### config.mk
export PLATFORM = asap7
export DESIGN_NAME = uvmt_cvmcu_probe_sampler
export DESIGN_NICKNAME = d
export VERILOG_FILES = /design/src/rtl/uvmt_cvmcu_probe_sampler.sv
export SDC_FILE = /design/constraint.sdc
export NUM_CORES = 2
export LEC_CHECK = 0
export ABC_CLOCK_PERIOD_IN_PS = 3390
export BUFFER_PORTS_ARGS = -buffer_cell BUFx4_ASAP7_75t_R
export CORE_AREA = 1 1 33.1 33.3
export CORNER = TC
export CTS_CLUSTER_DIAMETER = 10
export DETAILED_ROUTE_END_ITERATION = 6
export DIE_AREA = 0 0 34.1 34.3
export HOLD_SLACK_MARGIN = 8.0
export PLACE_DENSITY_LB_ADDON = 0.2
export SYNTH_ARGS = -nofsm -noshare
export SYNTH_HDL_FRONTEND = slang
export SYNTH_SLANG_ARGS = --single-unit
### constraint.sdc
# times in ps, capacitances in fF
create_clock -name clk -period 3390 [get_ports clk]
set_clock_uncertainty 15 [all_clocks]
set_input_delay 169.5 -clock clk [delete_from_list [all_inputs] [get_ports clk]]
set_output_delay 169.5 -clock clk [all_outputs]
set_load 1 [all_outputs]
### src/rtl/uvmt_cvmcu_probe_sampler.sv
// Multi-channel probe sampler: detects per-channel value changes, timestamps them,
// and drains the resulting records through a first-word fall-through FIFO.
module uvmt_cvmcu_probe_sampler #(
   parameter  int unsigned NUM_CH = 4,
   parameter  int unsigned WIDTH  = 32,
   parameter  int unsigned DEPTH  = 8,
   parameter  int unsigned TS_W   = 16,
   localparam int unsigned CH_W   = (NUM_CH > 1) ? $clog2(NUM_CH) : 1,
   localparam int unsigned LVL_W  = $clog2(DEPTH) + 1
) (
   input  logic                      clk,
   input  logic                      reset,
   input  logic [NUM_CH-1:0]         en_i,
   input  logic [NUM_CH*WIDTH-1:0]   probe_i,
   input  logic                      clr_i,
   output logic                      rec_valid_o,
   input  logic                      rec_ready_i,
   output logic [CH_W-1:0]           rec_ch_o,
   output logic [WIDTH-1:0]          rec_data_o,
   output logic [TS_W-1:0]           rec_ts_o,
   output logic [LVL_W-1:0]          level_o,
   output logic [NUM_CH-1:0]         drop_o
);

   localparam int unsigned PTR_W = $clog2(DEPTH);

   typedef struct packed {
      logic [CH_W-1:0]  ch;
      logic [WIDTH-1:0] data;
      logic [TS_W-1:0]  ts;
   } rec_t;

   logic                           primed_q;
   logic [TS_W-1:0]                ts_q, ts_d;
   logic [NUM_CH-1:0][WIDTH-1:0]   probe_v;
   logic [NUM_CH-1:0][WIDTH-1:0]   prev_q;
   logic [NUM_CH-1:0][WIDTH-1:0]   pend_val_q, pend_val_d;
   logic [NUM_CH-1:0][TS_W-1:0]    pend_ts_q, pend_ts_d;
   logic [NUM_CH-1:0]              pending_q, pending_d;
   logic [NUM_CH-1:0]              drop_q, drop_d;
   logic [NUM_CH-1:0]              chg;

   rec_t                           mem_q [DEPTH];
   rec_t                           head_q, head_d, push_rec;
   logic [PTR_W-1:0]               wr_ptr_q, wr_ptr_d, rd_ptr_q, rd_ptr_d, rd_nxt;
   logic [LVL_W-1:0]               level_q, level_d;
   logic                           valid_q, valid_d;

   logic                           pop, push, can_accept, gnt_any;
   logic [CH_W-1:0]                gnt_ch;

   assign probe_v = probe_i;

   // Change detection and lowest-index-first arbitration
   always_comb begin
      chg     = '0;
      gnt_any = 1'b0;
      gnt_ch  = '0;
      for (int k = 0; k < int'(NUM_CH); k++) begin
         chg[k] = primed_q && en_i[k] && (probe_v[k] != prev_q[k]);
      end
      for (int k = int'(NUM_CH) - 1; k >= 0; k--) begin
         if (pending_q[k]) begin
            gnt_any = 1'b1;
            gnt_ch  = CH_W'(k);
         end
      end
   end

   assign pop        = valid_q && rec_ready_i;
   assign can_accept = (level_q < LVL_W'(DEPTH)) || pop;
   assign push       = gnt_any && can_accept;
   assign rd_nxt     = rd_ptr_q + PTR_W'(1);

   always_comb begin
      push_rec      = '0;
      push_rec.ch   = gnt_ch;
      push_rec.data = pend_val_q[gnt_ch];
      push_rec.ts   = pend_ts_q[gnt_ch];
   end

   // Next-state: pending/coalesce bookkeeping, timestamp and FIFO pointers
   always_comb begin
      pending_d  = pending_q;
      pend_val_d = pend_val_q;
      pend_ts_d  = pend_ts_q;
      drop_d     = clr_i ? '0 : drop_q;
      ts_d       = clr_i ? '0 : ts_q + TS_W'(1);
      for (int k = 0; k < int'(NUM_CH); k++) begin
         if (push && (gnt_ch == CH_W'(k))) begin
            pending_d[k] = 1'b0;
         end else if (chg[k] && pending_q[k]) begin
            drop_d[k] = 1'b1;
         end
         if (chg[k]) begin
            pending_d[k]  = 1'b1;
            pend_val_d[k] = probe_v[k];
            pend_ts_d[k]  = ts_q;
         end
      end

      level_d  = level_q;
      wr_ptr_d = push ? wr_ptr_q + PTR_W'(1) : wr_ptr_q;
      rd_ptr_d = pop  ? rd_nxt : rd_ptr_q;
      case ({push, pop})
         2'b10:   level_d = level_q + LVL_W'(1);
         2'b01:   level_d = level_q - LVL_W'(1);
         default: level_d = level_q;
      endcase
      valid_d = (level_d != '0);

      // Head register keeps the fall-through record ready without a read mux on the outputs
      head_d = head_q;
      if (push && ((level_q == '0) || (pop && (level_q == LVL_W'(1))))) begin
         head_d = push_rec;
      end else if (pop) begin
         head_d = mem_q[rd_nxt];
      end
   end

   always_ff @(posedge clk or posedge reset) begin
      if (reset) begin
         primed_q   <= 1'b0;
         ts_q       <= '0;
         prev_q     <= '0;
         pend_val_q <= '0;
         pend_ts_q  <= '0;
         pending_q  <= '0;
         drop_q     <= '0;
         head_q     <= '0;
         wr_ptr_q   <= '0;
         rd_ptr_q   <= '0;
         level_q    <= '0;
         valid_q    <= 1'b0;
         for (int unsigned i = 0; i < DEPTH; i++) begin
            mem_q[i] <= '0;
         end
      end else begin
         primed_q   <= 1'b1;
         ts_q       <= ts_d;
         prev_q     <= probe_v;
         pend_val_q <= pend_val_d;
         pend_ts_q  <= pend_ts_d;
         pending_q  <= pending_d;
         drop_q     <= drop_d;
         head_q     <= head_d;
         wr_ptr_q   <= wr_ptr_d;
         rd_ptr_q   <= rd_ptr_d;
         level_q    <= level_d;
         valid_q    <= valid_d;
         if (push) begin
            mem_q[wr_ptr_q] <= push_rec;
         end
      end
   end

   assign rec_valid_o = valid_q;
   assign rec_ch_o    = head_q.ch;
   assign rec_data_o  = head_q.data;
   assign rec_ts_o    = head_q.ts;
   assign level_o     = level_q;
   assign drop_o      = drop_q;

endmodule

==> impl_metrics.env <==
export IMPL_post_cts_hold_buffer_count=0
export IMPL_crit_path_cell_trace="OR2x2 > NOR2x1 > BUFx3 > OR2x2 > OR3x1 > OA211x2 > AO221x1"
export IMPL_synthFlopType="DFFASRHQNx1"
export IMPL_layout_worst_path_cycle_share_pct=17.87
export IMPL_synth_commonest_cells="DFFASRHQNx1 (806), NAND2x1 (614), OA21x2 (603), BUFx2 (293), AO21x1 (164)"
export IMPL_share_of_cells_above_drive_strength_1_pct=28.85
export IMPL_switching_share_pct=34.31
export IMPL_clock_tree_buffer_depth=3
export IMPL_core_outline_area_um2=1029
export IMPL_die_area_um2=1170
export IMPL_layout_min_cycle_time_ps=605.9
export IMPL_final_util_pct=61.12
export IMPL_leakage_uw=0.3978
export IMPL_cts_reportedPaths_clkPinSlew_ps=19
export IMPL_die_boundary_height_um=34.30
export IMPL_report_final_hold_viol_count=0
export IMPL_yosys_register_bits=806
export IMPL_slowest_delay_ps=147
export IMPL_globalRouteOverflowTotal=0
export IMPL_vdd_ir_drop_worst_mv=0.7817
export IMPL_path_max_fanout=39
export IMPL_hp_class="flip-flop to flip-flop"
export IMPL_cts_root_buf="BUFx8"
export IMPL_place_hpwl_mm=7.749
export IMPL_timing_setup_critical_path_class="flip-flop to flip-flop"
export IMPL_area_growth_synth_to_final_pct=11.97
export IMPL_timing_slew_headroom_pct=12.56
export IMPL_rsz0062_at_grt="false"
export IMPL_proportion_of_register_bits_with_asynchronous_set_or_reset_after_synthesis_pct=100.0
export IMPL_synth_largest_area_cell="DFFASRHQNx1"
export IMPL_total_via_count_after_detailed_routing=36790
export IMPL_final_antenna_net_count=0
export IMPL_seqPwrFrac_pct=41.2
export IMPL_power_net_switching_uw=383.0
export IMPL_setup_viol=0
export IMPL_diodes=0
export IMPL_maxCapViolations=0
export IMPL_post_synth_fa_ha_maj_area_fraction_pct=0
export IMPL_synth_comb_area_leader="compound AO/OA/AOI/OAI gates"
export IMPL_post_detailed_route_wirelength_per_cell_um=2.749
export IMPL_synth_compound_area_share_pct=22.90
export IMPL_post_synth_and_or_nand_nor_area_fraction_pct=13.84
export IMPL_initial_core_util_pct=54.58
export IMPL_critical_path_top_delay_family="simple AND/OR/NAND/NOR gates"
export IMPL_gates_resized_cts_repair=0
export IMPL_synthesis_area_per_instance_um2=0.1633
export IMPL_cp_end_kind="flip-flop"
export IMPL_drc_errors=0
export IMPL_grt_start_max_net_pins=153
export IMPL_grt_pass1_wl_mm=18.76
export IMPL_synth_lib_cells_used_distinct=33
export IMPL_share_comb_of_total_power_pct=39.9
export IMPL_gpl_final_weighted_congestion=0.5726
export IMPL_run_status="finished, final reports clean"
export IMPL_post_cts_repair_setup_buffers=0
export IMPL_synth_top_cells_by_area="DFFASRHQNx1 (54%), OA21x2 (11%), NAND2x1 (9.6%)"
export IMPL_worst_path_buf_inv=1
export IMPL_crit_path_start_kind="flip-flop"
export IMPL_ys_warn_count=1
export IMPL_drt_iter0_markers=1057
export IMPL_critPathArrivalTime_ps=681
export IMPL_power_report_internal_total_uw=733.0
export IMPL_die_x_um=34.10
export IMPL_seq_area_frac_synth_pct=54.41
export IMPL_pwr_share_clk_pct=18.8
export IMPL_rows=119
export IMPL_synth_most_common_cell="DFFASRHQNx1"
export IMPL_numPortBuffers=194
export IMPL_timing_critical_path_required_ps=3465
export IMPL_drt_vias_per_instance=8.053
export IMPL_synth_largest_type_area_fraction_pct=54.41
export IMPL_clk_insertion_delay_late_ps=106
export IMPL_cts_tree="done"
export IMPL_vias_in_the_first_global_route=31400
export IMPL_power_density_nw_per_um2=1775
export IMPL_gr_usage_all_layers_pct=12.64
export IMPL_report_final_slew_viol_count=0
export IMPL_clock_sinks=806
export IMPL_nets=4370
export IMPL_cts_htree_levels=2
export IMPL_postSynthCellCount=3438
export IMPL_mappedNetlistArea_um2=561.6
export IMPL_synth_xor_area_share_pct=3.744
export IMPL_drt_first_pass_iters=6
export IMPL_actual_transition_at_the_worst_max_transition_pin_ps=279.8
export IMPL_critPathSlowestCell="DFFASRHQNx1"
export IMPL_wl_mm=12.56
export IMPL_io_pins=195
export IMPL_setup_tns_ps=0
export IMPL_cts_buffers_inserted=46
export IMPL_max_clock_freq_ghz=1.650
export IMPL_path_common_cell="OR2x2"
-- logic make-up (layout without fill, tap and decap cells) --
logic type,count (synthesis),in the layout
AND/OR/NAND/NOR,876,876
flip-flops,806,806
other,1,807
buffers and inverters,458,484
AO/OA/AOI/OAI,1166,1166
XOR/XNOR,131,131
-- sequential cells by signal (all words and copies together) (netlist names) --
register     count
drop_o           4
level_o          4
mem_q          400
pend_ts_q       64
pend_val_q     128
pending_q        4
prev_q         128
primed_q         1
rd_ptr_q         3
rec_ch_o         2
rec_data_o      32
rec_ts_o        16
rec_valid_o      1
ts_q            16
wr_ptr_q         3
-- metal layers --
metal  global-route usage [%]  part of all wire, %  vias to the layer above  wire length, um
M1                          -                    -                    12480                -
M2                      32.57                   36                    21480             4531
M3                      25.55                   50                     2613             6255
M4                      2.483                   12                      209             1508
M5                      1.834                  2.1                        4              261
M6                          0                0.016                        0                2
M7                          0                    0                        -                0
-- through the flow --
stage	total power [uW]	instance area [um2]	instances	hold WS (ps)	setup slack, ps
floorplan	852.9	596.8	4244	40.07	944.0
global placement	904.3	608.4	4483	41.88	2768
detailed placement	907.5	608.4	4483	42.94	2760
CTS	1115	628.4	4567	42.58	2791
global route	1149	628.8	4568	45.05	2771
finish	1116	628.8	4568	42.12	2784
-- final cells by class --
type,instances,area [um2]
timing repair buffer,237,24.79
sequential,806,305.5
fill,5198,400.1
multi-input combinational,2173,227.3
inverter,163,7.188
tie,807,35.30
tap,298,8.690
clock inverter,21,3.208
clock buffer,63,16.75
-- worst paths after layout --
path,start,endpoint,slack [ps],cells past startpoint
min reg2reg,drop_o[1],drop_o[1],42,1
max reg2reg,rd_ptr_q[0],rec_data_o[18],2784,7
min,drop_o[1],drop_o[1],42,1
max in group asynchronous,reset,prev_q[112],2863,6
min in group asynchronous,reset,rec_valid_o,90,2
max,rd_ptr_q[0],rec_data_o[18],2784,7
-- cell usage in the layout, fill, tap and decap left out, types with 7 or more instances in the layout --
master,count
AO22x1,25
OA222x2,19
OA21x2,603
OR5x1,9
DFFASRHQNx1,806
NOR2x1,11
BUFx8,12
NAND2x1,614
AND3x1,97
AOI21x1,74
OA211x2,89
TIEHIx1,807
OR4x1,15
BUFx4,194
AO221x1,49
INVx1,161
OR2x2,7
INVx4,9
AND4x1,15
BUFx3,29
OR3x1,62
AO21x1,164
OA22x2,19
OAI21x1,37
XNOR2x2,65
OAI22x1,83
BUFx6f,11
BUFx16f,42
XOR2x2,65
AND2x2,38
-- worst register-to-register path, stage delays in order, from the launching register on --
cell         delay, ps
DFFASRHQNx1        147
OR2x2               62
NOR2x1              57
BUFx3               70
OR2x2              111
OR3x1               62
OA211x2             36
AO221x1             32
-- power groups by stage --
stage | Combinational [uW] | Clock [uW] | Sequential, uW
6_report | 446 | 210 | 460
5_1_grt | 465 | 220 | 465
4_1_cts | 444 | 211 | 460
3_5_place_dp | 442 | 0 | 465
3_3_place_gp | 439 | 0 | 465
2_1_floorplan | 383 | 0 | 470
No activity file was read; power rests on OpenSTA's default activity.
